### src/rtl/timer_cmp_scheduler.sv
// Round-robin mtimecmp scanner: one shared 64-bit comparator visits one core per cycle
// against a per-sweep snapshot of mtime and raises sticky per-core timer interrupts.
module timer_cmp_scheduler #(
    parameter int NR_CORES = 4
) (
    input  logic                                            HCLK,
    input  logic                                            HRESETn,
    input  logic                                            enable_i,
    input  logic [63:0]                                     time_i,
    input  logic [64*NR_CORES-1:0]                          mtimecmp_i,
    input  logic [NR_CORES-1:0]                             cmp_wr_i,
    output logic [NR_CORES-1:0]                             timer_irq_o,
    output logic [((NR_CORES > 1) ? $clog2(NR_CORES) : 1)-1:0] cur_core_o,
    output logic                                            busy_o,
    output logic                                            sweep_done_o
);

    localparam int CW = (NR_CORES > 1) ? $clog2(NR_CORES) : 1;
    localparam logic [CW-1:0] LAST = CW'(NR_CORES - 1);

    typedef enum logic {
        IDLE = 1'b0,
        SCAN = 1'b1
    } state_e;

    state_e              state_q, state_d;
    logic [CW-1:0]       idx_q, idx_d;
    logic [63:0]         snap_q, snap_d;
    logic [NR_CORES-1:0] irq_q, irq_d;
    logic                busy_q, busy_d;
    logic                sweep_done_q, sweep_done_d;

    logic [63:0]         cmp_sel;
    logic                hit;
    logic [NR_CORES-1:0] set_vec;

    // Shared comparator: select the mtimecmp of the core owning this slot.
    always_comb begin
        cmp_sel = '0;
        for (int k = 0; k < NR_CORES; k++) begin
            if (idx_q == CW'(k)) begin
                cmp_sel = mtimecmp_i[64*k +: 64];
            end
        end
    end

    assign hit = (state_q == SCAN) && (snap_q >= cmp_sel);

    always_comb begin
        set_vec = '0;
        for (int k = 0; k < NR_CORES; k++) begin
            set_vec[k] = hit && (idx_q == CW'(k));
        end
    end

    // A write clears unconditionally, so a compare made against the stale value is dropped.
    assign irq_d = (irq_q | set_vec) & ~cmp_wr_i;

    always_comb begin
        state_d = state_q;
        idx_d   = idx_q;
        snap_d  = snap_q;
        case (state_q)
            IDLE: begin
                if (enable_i) begin
                    state_d = SCAN;
                    idx_d   = '0;
                    snap_d  = time_i;
                end
            end
            SCAN: begin
                if (!enable_i) begin
                    state_d = IDLE;
                end else if (idx_q == LAST) begin
                    idx_d  = '0;
                    snap_d = time_i;
                end else begin
                    idx_d = idx_q + CW'(1);
                end
            end
            default: begin
                state_d = IDLE;
            end
        endcase
    end

    // Status outputs are computed from next-state so they come straight out of flops.
    always_comb begin
        busy_d       = (state_d == SCAN);
        sweep_done_d = (state_d == SCAN) && (idx_d == LAST);
    end

    always_ff @(posedge HCLK or negedge HRESETn) begin
        if (!HRESETn) begin
            state_q      <= IDLE;
            idx_q        <= '0;
            snap_q       <= '0;
            irq_q        <= '0;
            busy_q       <= 1'b0;
            sweep_done_q <= 1'b0;
        end else begin
            state_q      <= state_d;
            idx_q        <= idx_d;
            snap_q       <= snap_d;
            irq_q        <= irq_d;
            busy_q       <= busy_d;
            sweep_done_q <= sweep_done_d;
        end
    end

    assign timer_irq_o  = irq_q;
    assign cur_core_o   = idx_q;
    assign busy_o       = busy_q;
    assign sweep_done_o = sweep_done_q;

endmodule

### config.mk
export PLATFORM = ihp-sg13g2
export DESIGN_NAME = timer_cmp_scheduler
export DESIGN_NICKNAME = d
export VERILOG_FILES = /design/src/rtl/timer_cmp_scheduler.sv
export SDC_FILE = /design/constraint.sdc
export NUM_CORES = 1
export LEC_CHECK = 0
export BUFFER_PORTS_ARGS = -buffer_cell sg13g2_buf_2
export CAP_MARGIN = 20
export CORE_MARGIN = 20
export CORE_UTILIZATION = 52
export DETAILED_ROUTE_END_ITERATION = 8
export PLACE_DENSITY = 0.88
export SKIP_CTS_REPAIR_TIMING = 1
export SYNTH_ARGS = -nofsm -noshare
export SYNTH_HDL_FRONTEND = slang
export SYNTH_SLANG_ARGS = --single-unit
### constraint.sdc
create_clock -name HCLK -period 3.5 [get_ports HCLK]
set_input_delay 0.525 -clock HCLK [delete_from_list [all_inputs] [get_ports HCLK]]
set_output_delay 0.525 -clock HCLK [all_outputs]
set_load 0.03 [all_outputs]
[After elaboration in Yosys (flattened, before gate mapping)]
Cells that the tools add are included.
Word-level totals
  flip-flop bits (word level): 72
  input port bits: 327
  logic and storage cells: 39
Cells by class
  $add $sub $neg: 1
  order comparisons: 1
  eq/ne operators: 7
  multiplexer cells: 13
  bitwise gates (word level): 4
  reductions and logical operators: 8
Operators with widths (number)
  2-to-1 mux 64 bit: 7
  case mux 64 bit (2 select lines): 1
  greater-or-equal comparator 64 bit: 1
  == test 2 bit (second input constant): 3
  logical AND 1 bit: 6
  2-to-1 mux 2 bit: 3
  AND 4 bit: 1
  != test 2 bit (second input constant): 2
  NOT 4 bit: 1
  bitwise OR 4 bit: 1
  case mux 2 bit (2 select lines): 1
  AND reduction 3 bit: 1
  adder 2 x 1 -> 2 bit (second input constant): 1
  == test 2 x 1 -> 1 bit (second input constant): 1
  zero test 2 bit: 1
  != test 2 x 1 -> 1 bit (second input constant): 1
  2-to-1 mux 1 bit: 1
  NOT 1 bit: 1

[Longest topological paths before layout]
Gate-level depths: netlist of run 1.
  depth after elaboration: 10
  gate-level depth with buffers: 12

[Worst setup path after synthesis of run 1]
Ideal clock, no wire load.
  path type: register to register
  start point: register idx_q[0] (netlist: cur_core_o[0])
  end point: register irq_q[0] (netlist: timer_irq_o[0])
  arrival time: 1.735 ns
  required time: 3.360 ns
  slack: 1.626 ns
  stages on the path, launching flop included: 11
  path buffers: 2
  cells stage by stage: dfrbpq_1 > buf_16 > buf_16 > mux4_1 > xnor2_1 > nand4_1 > nor4_2 > nand4_1 > nor4_2 > a221oi_1 > a221oi_1
Between the ends
  cells in the longest elaborated chain, start to end: 10
RTL lines
  start, declared: line 27  | logic [CW-1:0] idx_q, idx_d;
  start signal, assigned: line 103  | idx_q <= idx_d;
  zero test 2 bit: line 41, 52
  2-to-1 mux 64 bit (4 in a row): line 41  | if (idx_q == CW'(k)) begin
  greater-or-equal comparator 64 bit: line 47  | assign hit = (state_q == SCAN) && (snap_q >= cmp_sel);
  logical AND 1 bit: line 47
  logical AND 1 bit (*): line 52  | set_vec[k] = hit && (idx_q == CW'(k));
  bitwise OR 4 bit (*): line 57  | assign irq_d = (irq_q | set_vec) & ~cmp_wr_i;
  AND 4 bit (*): line 57
  via irq_d[0]: line 29  | logic [NR_CORES-1:0] irq_q, irq_d;
  end signal, assigned: line 105  | irq_q <= irq_d;
  end, declared: line 29
Mark *: on every way through the listed nets, which the timed path passes. The rest lies on a longest branch.
A chain may end at the register's enable or synchronous reset.

[Final worst setup path of run 1]
  start point: register idx_q[0] (netlist: cur_core_o[0])
  end point: register irq_q[3] (netlist: timer_irq_o[3])
Between the ends
  cells in the longest elaborated chain, start to end: 10
RTL lines (line)
  zero test 2 bit: 41
  2-to-1 mux 64 bit (4 in a row): 41
  greater-or-equal comparator 64 bit: 47
  logical AND 1 bit: 47
  logical AND 1 bit (*): 52
  bitwise OR 4 bit (*): 57
  AND 4 bit (*): 57
  via irq_d[3]: 29
Marks and branches as above.

==> run metrics, run 1 <==
Die H=181 µm; hold endpoint=timer_irq_o[2]; die area=32700 µm²; Cell Pwr Density=235 nW/µm²; Sum Neg Setup Slack=0 ps; syn_area_per_cell=18.8 µm²; reg2reg setup slack=930 ps; leakage power=435 nW; number of inserted diodes=0; worst skew pair latency=290 ps; DRT antenna net count=0; hold crit path type=reg2reg; WP data arrival=2720 ps; Setup crit start kind=flop; Worst Hold Depth=2; Post-Syn Area=10300 µm²; Yosys top cell by area=dfrbpq_1; #FFs+latches synth=72; crit path max fanout=8; clock tree from TritonCTS=done; CORE AREA=19100 µm²; Worst-path clk slew=30 ps; R2R Path Start=cur_core_o[0]; layout cell share with drive strength beyond 1=38.1%; Peak VDD IR=9.74 mV; worst slew pin tran=355 ps; Slew headroom=85.8%; largest net degree at the start of global routing=17; max-fanout violation count=1; setup violators final=0; kind of critical path=reg2reg; H-tree depth=4; grt total ovfl=0; sequential fraction of the synthesis area=34.2%; Total Routing Usage GR=12.2%; f_max=388 MHz; HP Start=timer_irq_o[2]; post-DP HPWL=26400 µm; worst clock skew=3.33 ps; status=finished with violations; drt drc=0; violated checks=max-fanout violations; routed len/inst=32.6 µm; via count=5678; Syn Nets=876; RSZ-0062 raised after global routing=no; top cell type's share of synthesized area=34.2%; Fin. Hold Viols=0; Syn Inst Count=549; Rows=36; die outline width=181 µm; cts bufs inserted=17; WHS=318 ps; count of warnings emitted by yosys=1; Worst R2R Path Depth=11; post-synthesis compound-gate area fraction=9.91%; Layout Nets=1255; post-DR vias/cell=6.08; final worst-path cycle share=73.6%; antenna violations before repair=0; gp weighted congestion=0.642; number of global-route vias before repair=5901; Port Buffers=334; Final Max Slew Viols=0; Initial Util=53.9%; Clock Path Buffers=2; tap cells=0; num ports=335; maxcap violations=0; mux cell area share after synthesis=30.7%; drt first-iter violations=324; Synth cell types=31; global-route wire length before repair=44900 µm; WP data required=3650 ps; drt pass-1 iters=5; Area contributors post-synth=dfrbpq_1 34%, mux4_1 24%, mux2_1 6.7%, o21ai_1 5.4%, xnor2_1 3.7%; worst flop-to-flop path endpoint=timer_irq_o[3]; CTS Root Cell=buf_8; largest family of logic cells by synthesized area=multiplexers; Layout area overhead=36.3%; clock sinks=72; Simple-Gate Fraction of Synth Area=14.0%; xor and xnor area share after synthesis=4.22%; post-route minimum period=2570 ps; CP endpoint kind=flop; drt total wl=30500 µm
-- flip-flops by register name, indices dropped and copies added (netlist names) --
| register | flops |
|---|---|
| snap_q | 64 |
| timer_irq_o | 4 |
| cur_core_o | 2 |
| busy_o | 1 |
| sweep_done_o | 1 |
-- cell usage in the layout (no fill, tap or decap) --
master and n:
buf_2 337, dfrbpq_1 72, mux4_1 65, o21ai_1 61, inv_1 56, nand2_1 51, buf_1 49, mux2_1 38
nand2b_1 37, xnor2_1 26, a21oi_1 22, nor2_1 18, buf_16 16, nor2b_1 13, nor3_1 12, a221oi_1 10
nand4_1 9, a22oi_1 8, and2_1 5, nor4_1 5, nand3_1 5, or2_1 5, xor2_1 4, a21o_1 3
nor4_2 2, or4_1 1, and4_1 1, nand3b_1 1, or3_1 1, buf_8 1
-- final cells by class --
cell class | instances | area (µm²)
multi-input combinational | 403 | 6070
timing repair buffer | 386 | 3410
inverter | 48 | 261
sequential | 72 | 3530
clock inverter | 8 | 43.5
fill | 832 | 5070
clock buffer | 17 | 749
-- Yosys cell counts --
cell type / count
xnor2_1: 26
nand3b_1: 1
or2_1: 5
dfrbpq_1: 72
buf_8: 3
and2_1: 5
or4_1: 1
nor2_1: 18
inv_1: 48
nor4_1: 5
a21oi_1: 22
or3_1: 1
a22oi_1: 8
buf_4: 3
buf_1: 10
and4_1: 1
xor2_1: 4
mux4_1: 65
buf_2: 5
nand4_1: 9
a221oi_1: 10
nor3_1: 12
mux2_1: 38
nor4_2: 2
nand2_1: 51
a21o_1: 3
nand3_1: 5
nand2b_1: 37
buf_16: 5
nor2b_1: 13
o21ai_1: 61
-- per-stage QoR --
stage               setup WS (ps)  utilization (%)  cells  power (mW)  instance area, µm²
detailed placement            949             69.4    909        2.31               13300
global route                  761             73.5    934        3.44               14100
floorplan                    1630                -    549        2.07               10300
finish                        926             73.5    934        3.30               14100
global placement             1030             69.4    909        2.28               13300
CTS                           913             73.5    934        3.31               14100
-- worst max-delay path, cell delays in order (launching register included) --
cell and delay [ps]:
dfrbpq_1 320, buf_2 230, buf_1 320, mux4_1 280
nand2b_1 90, o21ai_1 90, nor4_1 180, nand3_1 150
or4_1 270, nor4_2 160, a221oi_1 180, a221oi_1 160
-- report_power, final --
group          total, mW  switching, mW  internal [mW]
registers           1.33         0.0678           1.27
clock network      0.979          0.290          0.689
logic              0.991          0.429          0.562
total               3.30          0.787           2.52
-- worst max-delay path by stage --
stage / cells past startpoint / to / start
2_1_floorplan: 10 / timer_irq_o[0] / cur_core_o[0]
3_3_place_gp: 11 / timer_irq_o[0] / cur_core_o[0]
3_5_place_dp: 11 / timer_irq_o[3] / cur_core_o[0]
4_1_cts: 11 / timer_irq_o[0] / cur_core_o[0]
5_1_grt: 11 / timer_irq_o[2] / cur_core_o[1]
6_report: 11 / timer_irq_o[3] / cur_core_o[0]
-- layer usage --
layer | GRT usage (%) | up-vias | routed length (µm)
Metal5 | 0 | - | 0
Metal4 | 0.0957 | 0 | 941
Metal3 | 18.9 | 153 | 13200
Metal2 | 31.4 | 2613 | 16300
Metal1 | - | 2912 | -
-- cells by family (layout without fill, tap and decap cells) --
family,after synthesis,count (layout)
DFF,72,72
AOI/OAI and AO/OA,104,104
muxes,103,103
and+or+nand+nor,166,166
buffers and inverters,74,459
xor gates and xnor gates,30,30
Power figures use the tool's default switching activity.
==> run 2: changes to the inputs <==
CORE_UTILIZATION = 49   (was 52)
PLACE_DENSITY = 0.84   (was 0.88)
clock period = 2.5 ns   (was 3.5 ns; I/O delays follow)
==> run 2 against run 1 <==
Net effect: the flow still finishes with violations (max-fanout violations); utilization decreased by 3.5 points; global-route usage decreased by 0.72 points; critical path depth increased by 1.
==> run metrics, run 2 (synthesized netlist as in run 1, its figures left out) <==
status=finished with violations; violated checks=max-fanout violations; worst clock skew=3.12 ps (-0.214 ps); crit path max fanout=8 (unchanged); worst-path cell chain=buf_4, buf_1, buf_2, mux4_1, xnor2_1, nand4_1, nor4_1, nand3_1, nor4_2, a221oi_1, buf_2, a221oi_1; final worst-path cycle share=91.1% (+18 points); global-route wire length before repair=43700 µm (-2.6%); worst slew pin tran=338 ps (-17.0 ps); f_max=439 MHz (+13%); top sig layer=Metal5; setup violators final=0 (unchanged); maxcap violations=0 (unchanged); gp weighted congestion=0.630 (-1.8%); number of global-route vias before repair=5900 (-0.017%); Layout area overhead=37.5%; antenna violations before repair=0 (unchanged); Sw Pwr=1.10 mW (+40%); WHS=203 ps (-115 ps); Rows=37 (+2.8%); pre-CTS setup slack=178 ps (-771 ps); tap cells=0 (unchanged); Sum Neg Setup Slack=0 ps (unchanged); RSZ-0062 raised after global routing=no; WP data arrival=2420 ps (-300 ps); Top reg by flops=snap_q; Sequential Area=3530 µm² (unchanged); Final Max Slew Viols=0 (unchanged); switching share of power=23.8% (-0.036 points); CTS Root Cell=buf_8; die area=34300 µm² (+4.8%); clock tree from TritonCTS=done; post-DR vias/cell=5.96 (-2.0%); DRT Metal2 WL=16500 µm (+0.86%); drt first-iter violations=239 (-26%); Clock Path Buffers=2 (unchanged); critical path endpoint=timer_irq_o[0]; Worst R2R Path Depth=12 (+1); kind of critical path=reg2reg; grt total ovfl=0 (unchanged); H-tree depth=4 (unchanged); leakage power=500 nW (+15%); P_int=3.54 mW (+41%); WP data required=2650 ps (-1000 ps); layout cell share with drive strength beyond 1=40.3% (+2.1 points); reg2reg setup slack=220 ps (-700 ps); Metal4 routed WL=666 µm (-29%); max reg flops=64 (unchanged); Metal3 wire len=13500 µm (+2.3%); most frequent cells in the layout=353 x buf_2, 72 x dfrbpq_1, 65 x mux4_1, 61 x o21ai_1, 56 x inv_1; clock sinks=72 (unchanged); Max stage delay cell, worst path=dfrbpq_1; Fillers=916 (+10%); Initial Util=50.9% (-3.0 points); post-route minimum period=2280 ps (-297 ps); fin cells=939 (+0.54%); routed len/inst=32.6 µm (about the same); Die H=185 µm (+2.3%); num ports=335 (unchanged); via count=5593 (-1.5%); post-DP HPWL=26400 µm (about the same); Port Buffers=334 (unchanged); Clock power frac=29.5% (about the same); commonest non-fill, non-tap cell in the layout=buf_2; R2R Path Start=cur_core_o[1]; DRT antenna net count=0 (unchanged); Total Routing Usage GR=11.5% (-0.72 points); drt pass-1 iters=4 (-1); Slew headroom=86.5% (+0.68 points); Setup crit start kind=flop; worst skew pair latency=290 ps (about the same); Layout Nets=1260 (+0.40%); CP endpoint kind=flop; CORE AREA=20300 µm² (+5.9%); Sequential Power Share=40.0% (-0.4 points); max-fanout violation count=1 (unchanged); utilization after layout=70.0% (-3.5 points); dpl cells=913 (+0.44%); hold crit path type=in2reg; combinational power share=30.5% (+0.5 points); Peak VDD IR=5.35 mV (-45%); cts bufs inserted=17 (unchanged); number of inserted diodes=0 (unchanged); die outline width=185 µm (+2.3%); largest net degree at the start of global routing=17 (unchanged); drt total wl=30700 µm (+0.55%); CP Launch Point=cur_core_o[1]; area of the multi-input gates=6070 µm² (unchanged); slowest stage delay, CP=250 ps (-70 ps); worst flop-to-flop path endpoint=timer_irq_o[0]; Cell Pwr Density=327 nW/µm² (+39%); final setup margin=223 ps (-703 ps); Worst-path clk slew=30 ps (about the same); drt drc=0 (unchanged); Fin. Hold Viols=0 (unchanged)
-- run 2: cell types whose count changed in the layout (fill, tap and decap cells not counted), sizes merged --
cell  delta
buf      +5
-- run 2: layer usage --
layer / track usage, % / up-vias
Metal1: - / 2921
Metal2: 29.1 / 2542
Metal3: 18.2 / 128
Metal4: 0.0264 / 2
Metal5: 0 / -
-- run 2: how the worst min path moves through the flow --
stage / cells past startpoint / endpoint / slack [ps] / from
2_1_floorplan: 2 / snap_q[41] / 290 / snap_q[41]
3_3_place_gp: 2 / timer_irq_o[3] / 300 / timer_irq_o[3]
3_5_place_dp: 2 / timer_irq_o[0] / 310 / timer_irq_o[0]
4_1_cts: 2 / timer_irq_o[3] / 190 / cmp_wr_i[3]
5_1_grt: 2 / timer_irq_o[3] / 190 / cmp_wr_i[3]
6_report: 2 / timer_irq_o[3] / 200 / cmp_wr_i[3]
-- run 2: worst max-delay path: cells and delay by family (launching register included) --
kind	cells	cell delay, ps
compound gates	2	240
buf+inv	4	700
xor+xnor	1	110
flops	1	250
mux	1	210
simple gates	4	640
-- run 2: through the flow --
step | power, mW | area, µm²
6_report | 4.65 | 14200
3_3_place_gp | 3.22 | 13400
2_1_floorplan | 2.90 | 10300
3_5_place_dp | 3.26 | 13400
5_1_grt | 4.83 | 14200
4_1_cts | 4.65 | 14200
-- run 2: area by class of cell --
type,instances,area share (%)
Sequential cell,72,24.8
Multi-Input combinational cell,403,42.8
Clock buffer,17,5.28
Timing Repair Buffer,391,24.9
Inverter,48,1.84
Clock inverter,8,0.307
-- run 2: power groups by stage --
stage	combinational, mW	clock [mW]	sequential [mW]
after global placement	1.36	0	1.86
final	1.41	1.37	1.86
after detailed placement	1.39	0	1.87
after floorplan	1.04	0	1.86
after global routing	1.52	1.44	1.87
after CTS	1.41	1.39	1.86
==> run 3: changes to the inputs <==
==> constraint.sdc (replaced) <==
create_clock -name HCLK -period 2.5 [get_ports HCLK]
set_input_delay 0.5 -clock HCLK [delete_from_list [all_inputs] [get_ports HCLK]]
set_output_delay 0.5 -clock HCLK [all_outputs]
set_load 0.03 [all_outputs]
==> run 3 against run 2 <==
Net effect: the flow still finishes with violations (max-fanout violations); clock-buffer cell count did not move; fmax grew 0.91%; first-iteration DRC count up 15%; non-clock buffer count grew 1; hold slack better by 110 ps; global-route usage rose by 0.16 points; wire length up 1.2%.
==> run metrics, run 3 (synthesized netlist as in run 1, its figures left out) <==
drt pass-1 iters=4 (unchanged); status=finished with violations; Peak VDD IR=8.06 mV (+51%); layout cell share with drive strength beyond 1=39.8% (-0.47 points); post-DP HPWL=26600 µm (+0.78%); antenna violations before repair=0 (unchanged); Setup crit start kind=flop; RSZ-0062 raised after global routing=no; Slew headroom=79.0% (-7.5 points); routed len/inst=33.0 µm (+1.1%); number of global-route vias before repair=5903 (+0.051%); Port Buffers=334 (unchanged); post-DR vias/cell=5.99 (+0.54%); DRT antenna net count=0 (unchanged); max reg flops=64 (unchanged); total power=4.66 mW (+0.29%); Metal3 wire len=13400 µm (-0.40%); Fin. Hold Viols=0 (unchanged); kind of critical path=reg2reg; most frequent cells in the layout=350 x buf_2, 72 x dfrbpq_1, 65 x mux4_1, 61 x o21ai_1, 56 x inv_1; largest net degree at the start of global routing=17 (unchanged); Final Max Slew Viols=0 (unchanged); Worst-path clk slew=30 ps (about the same); WP data required=2650 ps (about the same); Cell Pwr Density=328 nW/µm² (+0.33%); post-route minimum period=2260 ps (-20.5 ps); H-tree depth=4 (unchanged); commonest non-fill, non-tap cell in the layout=buf_2; CTS Root Cell=buf_8; Layout area overhead=37.5% (about the same); clock tree from TritonCTS=done; CP endpoint kind=flop; f_max=443 MHz (+0.91%); clock sinks=72 (unchanged); die outline width=185 µm (unchanged); Metal4 routed WL=711 µm (+6.8%); worst clock skew=7.12 ps (+4.00 ps); drt total wl=31000 µm (+1.2%); violated checks=max-fanout violations; setup violators final=0 (unchanged); final worst-path cycle share=90.3% (-0.82 points); grt total ovfl=0 (unchanged); WP data arrival=2400 ps (-20 ps); CORE AREA=20300 µm² (unchanged); hold crit path type=reg2reg; Total Routing Usage GR=11.7% (+0.16 points); cts bufs inserted=17 (unchanged); Layout Nets=1261 (+0.079%); worst skew pair latency=290 ps (about the same); via count=5629 (+0.64%); Sum Neg Setup Slack=0 ps (unchanged); Initial Util=50.9% (unchanged); drt first-iter violations=275 (+15%); die area=34300 µm² (unchanged); worst slew pin tran=527 ps (+188 ps); crit path max fanout=8 (unchanged); gp weighted congestion=0.630 (about the same); tap cells=0 (unchanged); leakage power=499 nW (-0.15%); number of inserted diodes=0 (unchanged); drt drc=0 (unchanged); max-fanout violation count=1 (unchanged); Rows=37 (unchanged); DRT Metal2 WL=16900 µm (+2.3%); Clock Path Buffers=2 (unchanged); maxcap violations=0 (unchanged); Die H=185 µm (unchanged); global-route wire length before repair=44400 µm (+1.6%); num ports=335 (unchanged); Fillers=925 (+0.98%); Top reg by flops=snap_q
==> run 3: area by class of cell <==
type / count / area [µm²] / area share (%)
flip-flops and latches: 72 / 3530 / 24.9
clock inverters: 8 / 43.5 / 0.307
multi-input cells: 403 / 6070 / 42.8
inverters: 48 / 261 / 1.84
clock buffers: 17 / 749 / 5.28
repair buffers: 392 / 3530 / 24.9
==> run 3: metal layers <==
layer   global-route usage, %  share of wire (%)  vias to the layer above
Metal3                   18.2                 43                      137
Metal5                      0              0.023                        -
Metal4                 0.0925                2.3                        4
Metal2                   29.7                 54                     2569
Metal1                      -                  -                     2919
==> run 3: per-stage QoR <==
stage	utilization, %	setup WS [ps]	hold slack, ps	instance area, µm²	cells
final	70.0	243	314	14200	940
after CTS	70.0	232	306	14200	940
after detailed placement	66.1	265	306	13400	915
after global routing	70.0	115	298	14200	940
after global placement	66.1	318	303	13400	915
after floorplan	-	626	288	10300	549
==> run 3: power breakdown <==
part,internal (mW),switching (mW),total [mW]
combinational,0.802,0.618,1.42
clock,0.965,0.418,1.38
sequential,1.77,0.0833,1.86
==> run 3: final timing paths <==
check,start,to,slack [ps],depth (start not counted)
setup / recovery,cur_core_o[0],timer_irq_o[3],240,11
hold / removal,snap_q[41],snap_q[41],310,2
setup reg to reg,cur_core_o[0],timer_irq_o[3],240,11
hold reg to reg,snap_q[41],snap_q[41],310,2
max in group asynchronous,HRESETn,snap_q[10],1460,4
min in group asynchronous,HRESETn,sweep_done_o,460,1
==> run 3: worst max-delay path, stage by stage (launching register included) <==
cell and delay, ps:
dfrbpq_1 200, buf_4 150, buf_2 190, buf_2 190, mux4_1 300, xnor2_1 120, nand4_1 180, nor4_1 200
nand3_1 130, nor4_2 100, a221oi_1 190, a221oi_1 180
